===== src/rtl/freq_counter_pkg.sv =====
// Shared mode encodings, gate FSM states and helpers for the frequency meter.
package freq_counter_pkg;

   localparam logic [1:0] MODE_OFF    = 2'b00;
   localparam logic [1:0] MODE_CONT   = 2'b01;
   localparam logic [1:0] MODE_SINGLE = 2'b10;

   // Shortest gate window; smaller programmed values are raised to this.
   localparam int unsigned GATE_MIN = 2;

   typedef enum logic {
      IDLE = 1'b0,
      RUN  = 1'b1
   } gate_state_t;

   // True for the two modes that keep a window running; 2'b11 behaves as off.
   function automatic logic mode_is_run(input logic [1:0] mode);
      logic run;
      case (mode)
         MODE_CONT:   run = 1'b1;
         MODE_SINGLE: run = 1'b1;
         MODE_OFF:    run = 1'b0;
         default:     run = 1'b0;
      endcase
      return run;
   endfunction

endpackage


===== src/rtl/freq_counter_multi_chan.sv =====
// One measured input: synchroniser, edge detector and saturating edge counter.
// count_c/ovf_c present the window total including an edge detected this cycle,
// so the top level can latch them on the boundary while the counter restarts.
module freq_chan
   import freq_counter_pkg::*;
#(
   parameter int unsigned CNT_W       = 32,
   parameter int unsigned SYNC_STAGES = 2
) (
   input  logic             slowclock,
   input  logic             reset,
   input  logic             meas,
   input  logic             edge_sel,
   input  logic             clear,
   input  logic             capture,
   output logic [CNT_W-1:0] count_c,
   output logic             ovf_c
);

   localparam logic [CNT_W-1:0] CNT_MAX = '1;

   logic [SYNC_STAGES-1:0] sync_q;
   logic                   hist_q;
   logic [CNT_W-1:0]       cnt_q;
   logic                   ovf_q;
   logic                   edge_c;
   logic                   sat_c;

   // Synchroniser chain followed by a history flop for edge detection.
   always_ff @(posedge slowclock) begin
      if (reset) begin
         sync_q <= '0;
         hist_q <= 1'b0;
      end else begin
         sync_q <= {sync_q[SYNC_STAGES-2:0], meas};
         hist_q <= sync_q[SYNC_STAGES-1];
      end
   end

   // Edge detect and saturating increment of the running window count.
   always_comb begin
      edge_c  = 1'b0;
      sat_c   = 1'b0;
      count_c = cnt_q;
      ovf_c   = ovf_q;
      if (edge_sel) begin
         edge_c = sync_q[SYNC_STAGES-1] ^ hist_q;
      end else begin
         edge_c = sync_q[SYNC_STAGES-1] & ~hist_q;
      end
      sat_c = edge_c && (cnt_q == CNT_MAX);
      if (sat_c) begin
         count_c = CNT_MAX;
      end else begin
         count_c = cnt_q + CNT_W'(edge_c);
      end
      ovf_c = ovf_q | sat_c;
   end

   // Window counter: held at zero while idle, restarts on every boundary.
   always_ff @(posedge slowclock) begin
      if (reset) begin
         cnt_q <= '0;
         ovf_q <= 1'b0;
      end else if (clear || capture) begin
         cnt_q <= '0;
         ovf_q <= 1'b0;
      end else begin
         cnt_q <= count_c;
         ovf_q <= ovf_c;
      end
   end

endmodule


===== src/rtl/freq_counter_multi.sv =====
// Multi-channel frequency meter: gate FSM, gate counter and result registers.
// Channel n result sits in freq_o[n*CNT_W +: CNT_W].
module freq_counter_multi
   import freq_counter_pkg::*;
#(
   parameter int unsigned NUM_CH      = 2,
   parameter int unsigned CNT_W       = 32,
   parameter int unsigned GATE_W      = 26,
   parameter int unsigned SYNC_STAGES = 2
) (
   input  logic                    slowclock,
   input  logic                    reset,
   input  logic [NUM_CH-1:0]       meas_i,
   input  logic [1:0]              mode_i,
   input  logic [NUM_CH-1:0]       edge_sel_i,
   input  logic [GATE_W-1:0]       gate_period_i,
   input  logic                    start_i,
   output logic                    busy_o,
   output logic                    valid_o,
   output logic [NUM_CH*CNT_W-1:0] freq_o,
   output logic [NUM_CH-1:0]       ovf_o
);

   gate_state_t state_q;
   gate_state_t state_nxt;

   logic [GATE_W-1:0]            gate_cnt_q;
   logic [GATE_W-1:0]            gate_cnt_nxt;
   logic [GATE_W-1:0]            gate_q;
   logic [NUM_CH-1:0]            edge_sel_q;
   logic [GATE_W-1:0]            gate_eff_c;
   logic [GATE_W-1:0]            gate_last_c;
   logic                         mode_run_c;
   logic                         load_cfg_c;
   logic                         done_c;
   logic                         chan_clear_c;
   logic [NUM_CH-1:0][CNT_W-1:0] chan_count_c;
   logic [NUM_CH-1:0]            chan_ovf_c;

   assign gate_eff_c  = (gate_period_i < GATE_W'(GATE_MIN)) ? GATE_W'(GATE_MIN) : gate_period_i;
   assign gate_last_c = gate_q - GATE_W'(1);
   assign mode_run_c  = mode_is_run(mode_i);

   // Counters are zero while idle and on the edge that aborts a window.
   assign chan_clear_c = (state_q == IDLE) || (state_nxt == IDLE);

   // Gate FSM next state, gate counter and window boundary decode.
   always_comb begin
      state_nxt    = state_q;
      gate_cnt_nxt = gate_cnt_q;
      load_cfg_c   = 1'b0;
      done_c       = 1'b0;
      case (state_q)
         IDLE: begin
            gate_cnt_nxt = '0;
            if ((mode_i == MODE_CONT) || ((mode_i == MODE_SINGLE) && start_i)) begin
               state_nxt  = RUN;
               load_cfg_c = 1'b1;
            end
         end
         RUN: begin
            if (!mode_run_c) begin
               state_nxt    = IDLE;
               gate_cnt_nxt = '0;
            end else if (gate_cnt_q == gate_last_c) begin
               done_c       = 1'b1;
               load_cfg_c   = 1'b1;
               gate_cnt_nxt = '0;
               if (mode_i != MODE_CONT) begin
                  state_nxt = IDLE;
               end
            end else begin
               gate_cnt_nxt = gate_cnt_q + GATE_W'(1);
            end
         end
         default: begin
            state_nxt    = IDLE;
            gate_cnt_nxt = '0;
         end
      endcase
   end

   // State, latched window configuration and result registers.
   always_ff @(posedge slowclock) begin
      if (reset) begin
         state_q    <= IDLE;
         gate_cnt_q <= '0;
         gate_q     <= GATE_W'(GATE_MIN);
         edge_sel_q <= '0;
         busy_o     <= 1'b0;
         valid_o    <= 1'b0;
         freq_o     <= '0;
         ovf_o      <= '0;
      end else begin
         state_q    <= state_nxt;
         gate_cnt_q <= gate_cnt_nxt;
         if (load_cfg_c) begin
            gate_q     <= gate_eff_c;
            edge_sel_q <= edge_sel_i;
         end
         busy_o  <= (state_nxt == RUN);
         valid_o <= done_c;
         if (done_c) begin
            freq_o <= chan_count_c;
            ovf_o  <= chan_ovf_c;
         end
      end
   end

   // One measurement channel per input bit.
   for (genvar n = 0; n < NUM_CH; n++) begin : g_chan
      freq_chan #(
         .CNT_W       (CNT_W),
         .SYNC_STAGES (SYNC_STAGES)
      ) u_chan (
         .slowclock (slowclock),
         .reset     (reset),
         .meas      (meas_i[n]),
         .edge_sel  (edge_sel_q[n]),
         .clear     (chan_clear_c),
         .capture   (done_c),
         .count_c   (chan_count_c[n]),
         .ovf_c     (chan_ovf_c[n])
      );
   end

endmodule


===== config.mk =====
export PLATFORM = ihp-sg13g2
export DESIGN_NAME = freq_counter_multi
export DESIGN_NICKNAME = d
export VERILOG_FILES = /design/src/rtl/freq_counter_pkg.sv /design/src/rtl/freq_counter_multi_chan.sv /design/src/rtl/freq_counter_multi.sv
export SDC_FILE = /design/constraint.sdc
export NUM_CORES = 1
export LEC_CHECK = 0
export BUFFER_PORTS_ARGS = -buffer_cell sg13g2_buf_2
export CAP_MARGIN = 20
export CORE_ASPECT_RATIO = 0.6
export CORE_MARGIN = 20
export CORE_UTILIZATION = 50
export CTS_CLUSTER_DIAMETER = 200
export DETAILED_ROUTE_END_ITERATION = 10
export GPL_ROUTABILITY_DRIVEN = 1
export PLACE_DENSITY = 0.7
export SLEW_MARGIN = 0
export SYNTH_ARGS = -nofsm -noshare
export SYNTH_HDL_FRONTEND = slang
export SYNTH_HIERARCHICAL = 1
export SYNTH_SLANG_ARGS = --single-unit

===== constraint.sdc =====
create_clock -name slowclock -period 2.55 [get_ports slowclock]
set_input_delay 0.1275 -clock slowclock [delete_from_list [all_inputs] [get_ports slowclock]]
set_output_delay 0.1275 -clock slowclock [all_outputs]
set_load 0.05 [all_outputs]

==> reports/results.tsv, run 1 <==
metric	value	unit
outcome	complete, but fails checks	
failing checks	fanout limit	
Post-DP HPWL	28490	µm
WL/cell	23.91	µm
Initial Util	0.5177	
highest-count cells in the layout ignoring fill and taps	208 x nor2b_1, 194 x dfrbpq_1, 194 x tiehi	
max-fanout violation count	1	
Routability Congestion	0.4869	
vias per cell	5.619	
flop2flop setup slack	0.14	ns
RSZ-0062 raised after global routing	no	
Longest Clk Path Bufs	3	
minimum clock period	2.413	ns
Final Hold Vio Count	0	
reg2reg start	gate_q[4]	
Cell Chain, Critical Path	nor4_1 > and4_2 > nand3_1 > mux2_1 > nand4_1 > or4_1 > a22oi_1 > buf_1 > mux2_1	
Leak	1084	nW
crit path kind	reg2reg	
hold path endpoint	gate_q[25]	
# fillers	2061	
complex-gate fraction of the synthesized area	0.04748	
share of the synthesized area in the top cell type	0.4676	
R2R depth	9	
Area growth syn-to-layout	17.72	%
CP bufs+invs	1	
Total Die Area	58910	µm²
Worst slew margin	0.8135	
Finished Cell Area	23930	µm²
drt drc	0	
RR Endpoint	gate_q[9]	
post-route clock period utilization	0.9464	
Well-Tap Cells	0	
Syn Area/Cell	17.61	µm²
Pwr Density	304.7	nW/µm²
post-synthesis register bit count	194	
XOR/XNOR Fraction of Synth Area	0.05570	
Root Driver	buf_8	
mux cell area share after synthesis	0.09909	
startpoint types	flop	
clock latency at the later pin of the worst-skew pair	0.38	ns
CP Max Fanout	8	
top cells by area, synth	dfrbpq_1 47%, nor2b_1 9.3%, mux2_1 8.9%	
Yosys Warn Count	5	
Hold Path Class	in2reg	
cell count after synthesis	1154	
first-pass GRT wire length	58040	µm
Num CTS Buffers	49	
Sink Count	194	
post-synthesis cell area	20320	µm²
sequential cell area fraction in the yosys report	0.4676	
vias	8552	
Layout Utilization	0.6094	
worst slew pin tran	0.4677	ns
slowest stage cell, crit path	and4_2	
Die X	300.3	µm
sequential cell area	9504	µm²
First DRT Iteration DRCs	366	
CP delay by family, top	simple AND/OR/NAND/NOR gates	
worst path arrival time	2.67	ns
Setup crit end kind	flop	
DP Area	22220	µm²
hold path start	gate_period_i[25]	
CTS tree	done	
Die Y	196.2	µm
initial antenna violation count	0	
pin count of the biggest net entering global routing	17	
simple-gate portion of the synthesized area	0.2659	
CTS H-tree depth	5	
total power	7.291	mW
port bufs	102	
cell depth of the worst hold path	3	
post-route ant nets	0	
Max-cap violations	0	
setup TNS	0	ns
Site Rows	40	
diodes inserted	0	
share of post-route cells with drive strength above 1	0.1248	
GRT Residual Overflow	0	
Worst EP required	2.81	ns
Slew Limit Fails	0	
library cells used by synthesis	38	
Final Setup Violations	0	
Fmax	414.4	MHz
area of the multi-input gates	9520	µm²
Synth Flop Type	dfrbpq_1	
largest family of logic cells by synthesized area	simple AND/OR/NAND/NOR gates	
core area	39260	µm²
Tot GR Track Use	0.08186	
number of global-route vias before repair	9048	
DRT Pass-1 Iters	4	
Clk pin slew, worst setup/hold paths	0.03	ns
# IOs	103	
maximum VDD drop	6.532	mV
leading cell type in the layout, fill and taps excluded	nor2b_1	
Yosys top cell by area	dfrbpq_1	
clock skew	0.008249	ns
final WL	36390	µm
Most common cell on crit path	mux2_1	
Final Net Count	1557	
Worst path max stage delay	0.31	ns
## tightest hold or removal path, stage by stage
cell and delay (ns):
buf_2 0.06, nor2b_1 0.07, mux2_1 0.11
## per-stage QoR
stage / setup slack (ns) / hold WS (ns) / instances
floorplan: 0.3315 / 0.1803 / 1345
global placement: 0.1566 / 0.2612 / 1458
detailed placement: 0.08708 / 0.2591 / 1458
CTS: 0.04037 / 0.0005461 / 1518
global route: 0.007499 / 0.00009232 / 1522
finish: 0.1366 / 0.02511 / 1522
## Yosys cell counts (2+ instances only)
library cell   count
o21ai_1           14
or2_1              8
buf_16             5
nand2b_1          11
buf_4              3
a221oi_1           3
mux2_2            10
a22oi_1            6
dlygate4sd2_1      4
nand4_1           28
or4_1              5
and4_1            23
nand3_1           22
nor2_1            63
nor4_2             8
nand2_1           67
xor2_1            27
buf_2             12
and4_2             2
nand3b_1           8
or3_1              3
nor3_1            30
xnor2_1           51
buf_8             19
a21oi_1           65
a21o_1            11
nor2b_1          208
buf_1             42
and2_1            33
and3_1            12
inv_1             17
tiehi              3
nor4_1            33
mux2_1           100
or3_2              2
dfrbpq_1         194
## how the worst max path moves through the flow
stage	start	to	cells after the start
after floorplan	gate_q[0]	g_chan[0].u_chan/cnt_q[12]	16
after global placement	gate_q[4]	freq_o[59]	10
after detailed placement	gate_q[4]	freq_o[59]	10
after CTS	gate_q[4]	freq_o[59]	10
after global routing	gate_q[1]	freq_o[48]	11
final	gate_q[4]	gate_q[9]	9
## routing by layer
metal / vias to the layer above / share of wire / routed length (µm) / global-route usage
Metal1: 4623 / - / - / -
Metal2: 3821 / 0.51 / 18690 / 0.1884
Metal3: 108 / 0.47 / 17150 / 0.1424
Metal4: 0 / 0.015 / 543 / 0.0009448
Metal5: - / 0 / 0 / 0
## area by class of cell
class,count,share of cell area
Inverter,17,0.003867
Multi-Input combinational cell,855,0.3979
Sequential cell,194,0.3972
Clock inverter,2,0.0004550
Clock buffer,49,0.06287
Tie cell,194,0.05885
Timing Repair Buffer,211,0.07887
## logic make-up (layout without fill, tap and decap cells)
group | after synthesis | count (layout)
compound gates | 99 | 99
xor+xnor | 78 | 78
buf+inv | 102 | 279
flops | 194 | 194
mux | 110 | 110
other cells | 3 | 194
simple gates | 568 | 568
## power by group
part           internal (mW)  switching, mW  total [mW]
Sequential              4.16         0.0268        4.19
Combinational          0.139          0.162       0.301
Clock                   1.86          0.937        2.80
## what timing repair did
| item | in CTS | in global routing |
|---|---|---|
| hold buffers | 9 | 1 |
| gates resized for setup | 0 | 2 |
| endpoints found under the hold margin | 9 | 1 |
| setup endpoints to repair | 0 | 117 |
| setup buffers | 0 | 3 |
## sequential cells by signal, indices dropped and copies added (netlist names), 2 cells and up
signal and cells:
g_chan.u_chan/ovf_q 2, gate_q 26, ovf_o 2, freq_o 64, g_chan.u_chan/hist_q 2, g_chan.u_chan/sync_q 4, edge_sel_q 2, g_chan.u_chan/cnt_q 64
gate_cnt_q 26
Power figures use the tool's default switching activity.
==> run 2, diff against run 1 <==
- CORE_ASPECT_RATIO: 0.6 -> not set
==> run 2 against run 1 <==
Against the previous run: the run still ends with fanout limit unresolved; worst hold slack worse by 0.0022 ns; critical path type unchanged; fmax is 2.8% higher; sequential power hardly changed; clock skew hardly changed; final cell count is 0.53% lower; total power hardly changed; first-iteration DRC count is 17% higher; sequential share of layout area is 0.18 points higher; die area is 0.90% lower; combinational power is 3% lower; flip-flop and latch count stayed put; critical path depth is 1 higher.
==> reports/results.tsv, run 2 (synthesized netlist as in run 1, its figures left out) <==
metric	value	unit
outcome	complete, but fails checks	
failing checks	fanout limit	
crit path kind	reg2reg	
hold path start	gate_period_i[1]	
first-pass GRT wire length	55460	µm
highest-count cells in the layout ignoring fill and taps	208 x nor2b_1, 194 x dfrbpq_1, 194 x tiehi	
drt drc	0	
First DRT Iteration DRCs	430	
hold path endpoint	gate_q[1]	
maximum VDD drop	6.002	mV
CTS H-tree depth	5	
R2R depth	10	
Clk pin slew, worst setup/hold paths	0.03	ns
WL/cell	23.06	µm
startpoint types	flop	
reg2reg start	gate_q[4]	
Setup crit end kind	flop	
Die X	241.6	µm
minimum clock period	2.348	ns
Finished Cell Area	23820	µm²
vias	8532	
Total Die Area	58380	µm²
flop2flop setup slack	0.20	ns
Fmax	425.9	MHz
setup TNS	0	ns
top sig layer	Metal5	
Die Y	241.6	µm
cell depth of the worst hold path	3	
diodes inserted	0	
# fillers	2094	
pin count of the biggest net entering global routing	17	
port bufs	102	
GRT Residual Overflow	0	
clock latency at the later pin of the worst-skew pair	0.38	ns
vias per cell	5.635	
Metal2 WL	19900	µm
Final Hold Vio Count	0	
# IOs	103	
Root Driver	buf_8	
Well-Tap Cells	0	
post-route ant nets	0	
Pwr Density	306.3	nW/µm²
Routability Congestion	0.4997	
Initial Util	0.5141	
number of global-route vias before repair	8809	
post-route clock period utilization	0.9207	
routed wl Metal3	14310	µm
RR Endpoint	gate_q[22]	
Longest Clk Path Bufs	3	
Hold Path Class	in2reg	
Tot GR Track Use	0.07970	
Largest regs	freq_o: 64 flops, g_chan.u_chan/cnt_q: 64 flops	
Max-cap violations	0	
Worst slew margin	0.8405	
worst path arrival time	2.60	ns
Final Setup Violations	0	
Site Rows	52	
Final Net Count	1549	
final WL	34920	µm
Worst EP required	2.81	ns
clock skew	0.008682	ns
DRT Pass-1 Iters	4	
Metal4 WL	695	µm
Slew Limit Fails	0	
initial antenna violation count	0	
Num CTS Buffers	49	
Area growth syn-to-layout	17.19	%
RSZ-0062 raised after global routing	no	
CP Max Fanout	8	
leading cell type in the layout, fill and taps excluded	nor2b_1	
DP Area	22200	µm²
max-fanout violation count	1	
CTS tree	done	
Sink Count	194	
core area	39530	µm²
Leak	1104	nW
worst slew pin tran	0.4000	ns
Post-DP HPWL	27070	µm
share of post-route cells with drive strength above 1	0.1255	
[run 2: layout make-up]
type	instances	area [µm²]	share of cell area
repair buffers	203	1782	0.07480
clock inverters	2	10.89	0.0004570
tie cells	194	1408	0.05911
clock buffers	49	1504	0.06315
flip-flops and latches	194	9504	0.3990
multi-input cells	855	9518	0.3996
inverters	17	92.53	0.003885
[run 2: report_power, final]
part	switching [mW]	internal [mW]
logic	0.157	0.136
registers	0.0291	4.16
clock network	0.948	1.86
[run 2: how the worst max path moves through the flow]
stage	from	endpoint	cells past startpoint
4_1_cts	gate_q[4]	freq_o[8]	10
3_3_place_gp	gate_q[1]	freq_o[7]	10
6_report	gate_q[4]	gate_q[22]	10
2_1_floorplan	gate_q[0]	g_chan[0].u_chan/cnt_q[12]	16
3_5_place_dp	gate_q[4]	freq_o[8]	10
5_1_grt	gate_q[4]	gate_q[22]	10
[run 2: worst max-delay path, stage by stage (launching register included)]
cell	delay (ns)
dfrbpq_1	0.23
nor4_1	0.23
and4_1	0.28
a21oi_1	0.13
nor4_2	0.17
nand4_1	0.22
or4_1	0.28
a22oi_1	0.19
buf_8	0.14
buf_2	0.15
mux2_1	0.19
[run 2: metrics by stage]
step	setup WS, ns	cells	util	power (mW)	hold WS (ns)
after global routing	0.03431	1514	0.6025	7.491	0.0003546
after floorplan	0.3315	1345	-	4.464	0.1803
after CTS	0.08920	1512	0.6017	7.330	0.0002391
after global placement	0.1974	1457	0.5617	4.503	0.2731
after detailed placement	0.1175	1457	0.5617	4.507	0.2756
final	0.2021	1514	0.6025	7.296	0.02293
[run 2: repair_timing]
action                                  4_1_cts  5_1_grt
setup buffers                                 0        0
endpoints found under the setup margin        0       57
endpoints found under the hold margin         4        2
hold buffers                                  4        2
resized for setup                             0        1
[run 2: metal layers]
| layer | vias up | track usage |
|---|---|---|
| Metal1 | 4614 | - |
| Metal5 | - | 0 |
| Metal4 | 4 | 0.002769 |
| Metal3 | 84 | 0.1185 |
| Metal2 | 3830 | 0.2077 |
==> run 3, diff against run 2 <==
- CTS_BUF_LIST: not set -> sg13g2_buf_8
- SKIP_LAST_GASP: not set -> 1
==> run 3 against run 2 <==
Against the previous run: the run still ends with fanout limit unresolved; critical path type unchanged; clock skew barely moved; clock power shrank 19%; sequential power hardly changed; highest routed layer is now Metal4.
==> reports/results.tsv, run 3 (synthesized netlist as in run 1, its figures left out) <==
metric	value	unit
worst slew pin tran	0.4115	ns
Final Setup Violations	0	
Post-Layout Cell Count	1510	
Pwr Density	288.6	nW/µm²
First DRT Iteration DRCs	396	
worst slack, placed	0.1175	ns
RR Endpoint	gate_q[22]	
startpoint types	flop	
crit path kind	reg2reg	
R2R depth	10	
total power	6.757	mW
# IOs	103	
Metal4 Track Usage GR	0.001946	
Leak	1117	nW
RSZ-0062 raised after global routing	no	
Finished Cell Area	23410	µm²
GRT busiest layer	Metal2	
Clk pin slew, worst setup/hold paths	0.03	ns
reg2reg start	gate_q[4]	
Final Net Count	1545	
pin count of the biggest net entering global routing	17	
hold path start	gate_period_i[20]	
port bufs	102	
post-route clock period utilization	0.9147	
Largest regs	freq_o: 64 flops, g_chan.u_chan/cnt_q: 64 flops	
minimum clock period	2.332	ns
Worst slew margin	0.8359	
DRT Pass-1 Iters	4	
Setup crit end kind	flop	
Slew Limit Fails	0	
final WL	34580	µm
vias	8460	
Well-Tap Cells	0	
Hold Path Class	in2reg	
Die Y	241.6	µm
leading cell type in the layout, fill and taps excluded	nor2b_1	
share of post-route cells with drive strength above 1	0.1265	
CP delay by family, top	simple AND/OR/NAND/NOR gates	
Die X	241.6	µm
number of global-route vias before repair	8779	
flop2flop setup slack	0.22	ns
failing checks	fanout limit	
Root Driver	buf_8	
CP Max Fanout	8	
DP Area	22200	µm²
hold path endpoint	gate_q[20]	
vias per cell	5.603	
max-fanout violation count	1	
final worst slack	0.2176	ns
Post-CTS Setup Inserts	0	
diodes inserted	0	
Metal3 GRT Util	0.1192	
dpl cells	1457	
cell depth of the worst hold path	3	
Cell Chain, Critical Path	nor4_1 > and4_1 > a21oi_1 > nor4_2 > nand4_1 > or4_1 > a22oi_1 > buf_8 > buf_2 > mux2_1	
first-pass GRT wire length	54940	µm
maximum VDD drop	7.501	mV
slowest stage cell, crit path	and4_1	
initial antenna violation count	0	
GRT Residual Overflow	0	
highest-count cells in the layout ignoring fill and taps	208 x nor2b_1, 194 x dfrbpq_1, 194 x tiehi	
Tot GR Track Use	0.07870	
Sink Count	194	
Worst path max stage delay	0.28	ns
Post-DP HPWL	27070	µm
Initial Util	0.5141	
Longest Clk Path Bufs	3	
GRT Metal2 Usage	0.2031	
Site Rows	52	
CP bufs+invs	2	
WL/cell	22.90	µm
outcome	complete, but fails checks	
Final Hold Vio Count	0	
clock latency at the later pin of the worst-skew pair	0.31	ns
CTS H-tree depth	5	
Area growth syn-to-layout	15.17	%
Worst EP required	2.74	ns
Max-cap violations	0	
drt drc	0	
Fmax	428.7	MHz
clock skew	0.009071	ns
worst path arrival time	2.52	ns
CTS tree	done	
Num CTS Buffers	49	
Total Die Area	58380	µm²
core area	39530	µm²
# fillers	2120	
Routability Congestion	0.4997	
post-route ant nets	0	
setup TNS	0	ns
run 3: how the worst max path moves through the flow:
stage,to,slack [ns],from,cells after the start
2_1_floorplan,g_chan[0].u_chan/cnt_q[12],0.33,gate_q[0],16
3_3_place_gp,freq_o[7],0.20,gate_q[1],10
3_5_place_dp,freq_o[8],0.12,gate_q[4],10
4_1_cts,freq_o[8],0.09,gate_q[4],10
5_1_grt,gate_q[22],0.03,gate_q[4],10
6_report,gate_q[22],0.22,gate_q[4],10
run 3: through the flow:
step / utilization / hold slack (ns)
floorplan: - / 0.1803
CTS: 0.5920 / 0.06724
global placement: 0.5617 / 0.2731
global route: 0.5921 / 0.05923
detailed placement: 0.5617 / 0.2756
finish: 0.5921 / 0.08778
run 3: worst reg2reg max path, delay by kind of cell (launching register included):
family | cells | stage delay (ns)
AOI/OAI and AO/OA | 2 | 0.32
buffers and inverters | 2 | 0.30
DFF | 1 | 0.23
muxes | 1 | 0.19
and+or+nand+nor | 5 | 1.17
run 3: final cells by class:
cell class / instances / area, µm² / area share
clock buffer: 49 / 1156 / 0.04938
tie: 194 / 1408 / 0.06015
sequential: 194 / 9504 / 0.4060
multi-input combinational: 855 / 9518 / 0.4066
clock inverter: 2 / 10.89 / 0.0004651
timing repair buffer: 199 / 1718 / 0.07341
inverter: 17 / 92.53 / 0.003953
run 3: metal layers:
layer,vias to the layer above,routed length (µm)
Metal1,4602,-
Metal2,3737,19490
Metal3,121,14220
Metal4,0,867
Metal5,-,0
run 3: report_power, final:
| part | switching [mW] | total, mW | internal (mW) |
|---|---|---|---|
| logic | 0.156 | 0.289 | 0.133 |
| clock network | 0.867 | 2.28 | 1.41 |
| registers | 0.0287 | 4.19 | 4.16 |
| total | 1.05 | 6.76 | 5.70 |
run 3: what timing repair did:
action	4_1_cts	5_1_grt
resized for setup	0	2
hold buffers	2	0
endpoints found under the setup margin	0	65
endpoints found under the hold margin	2	0
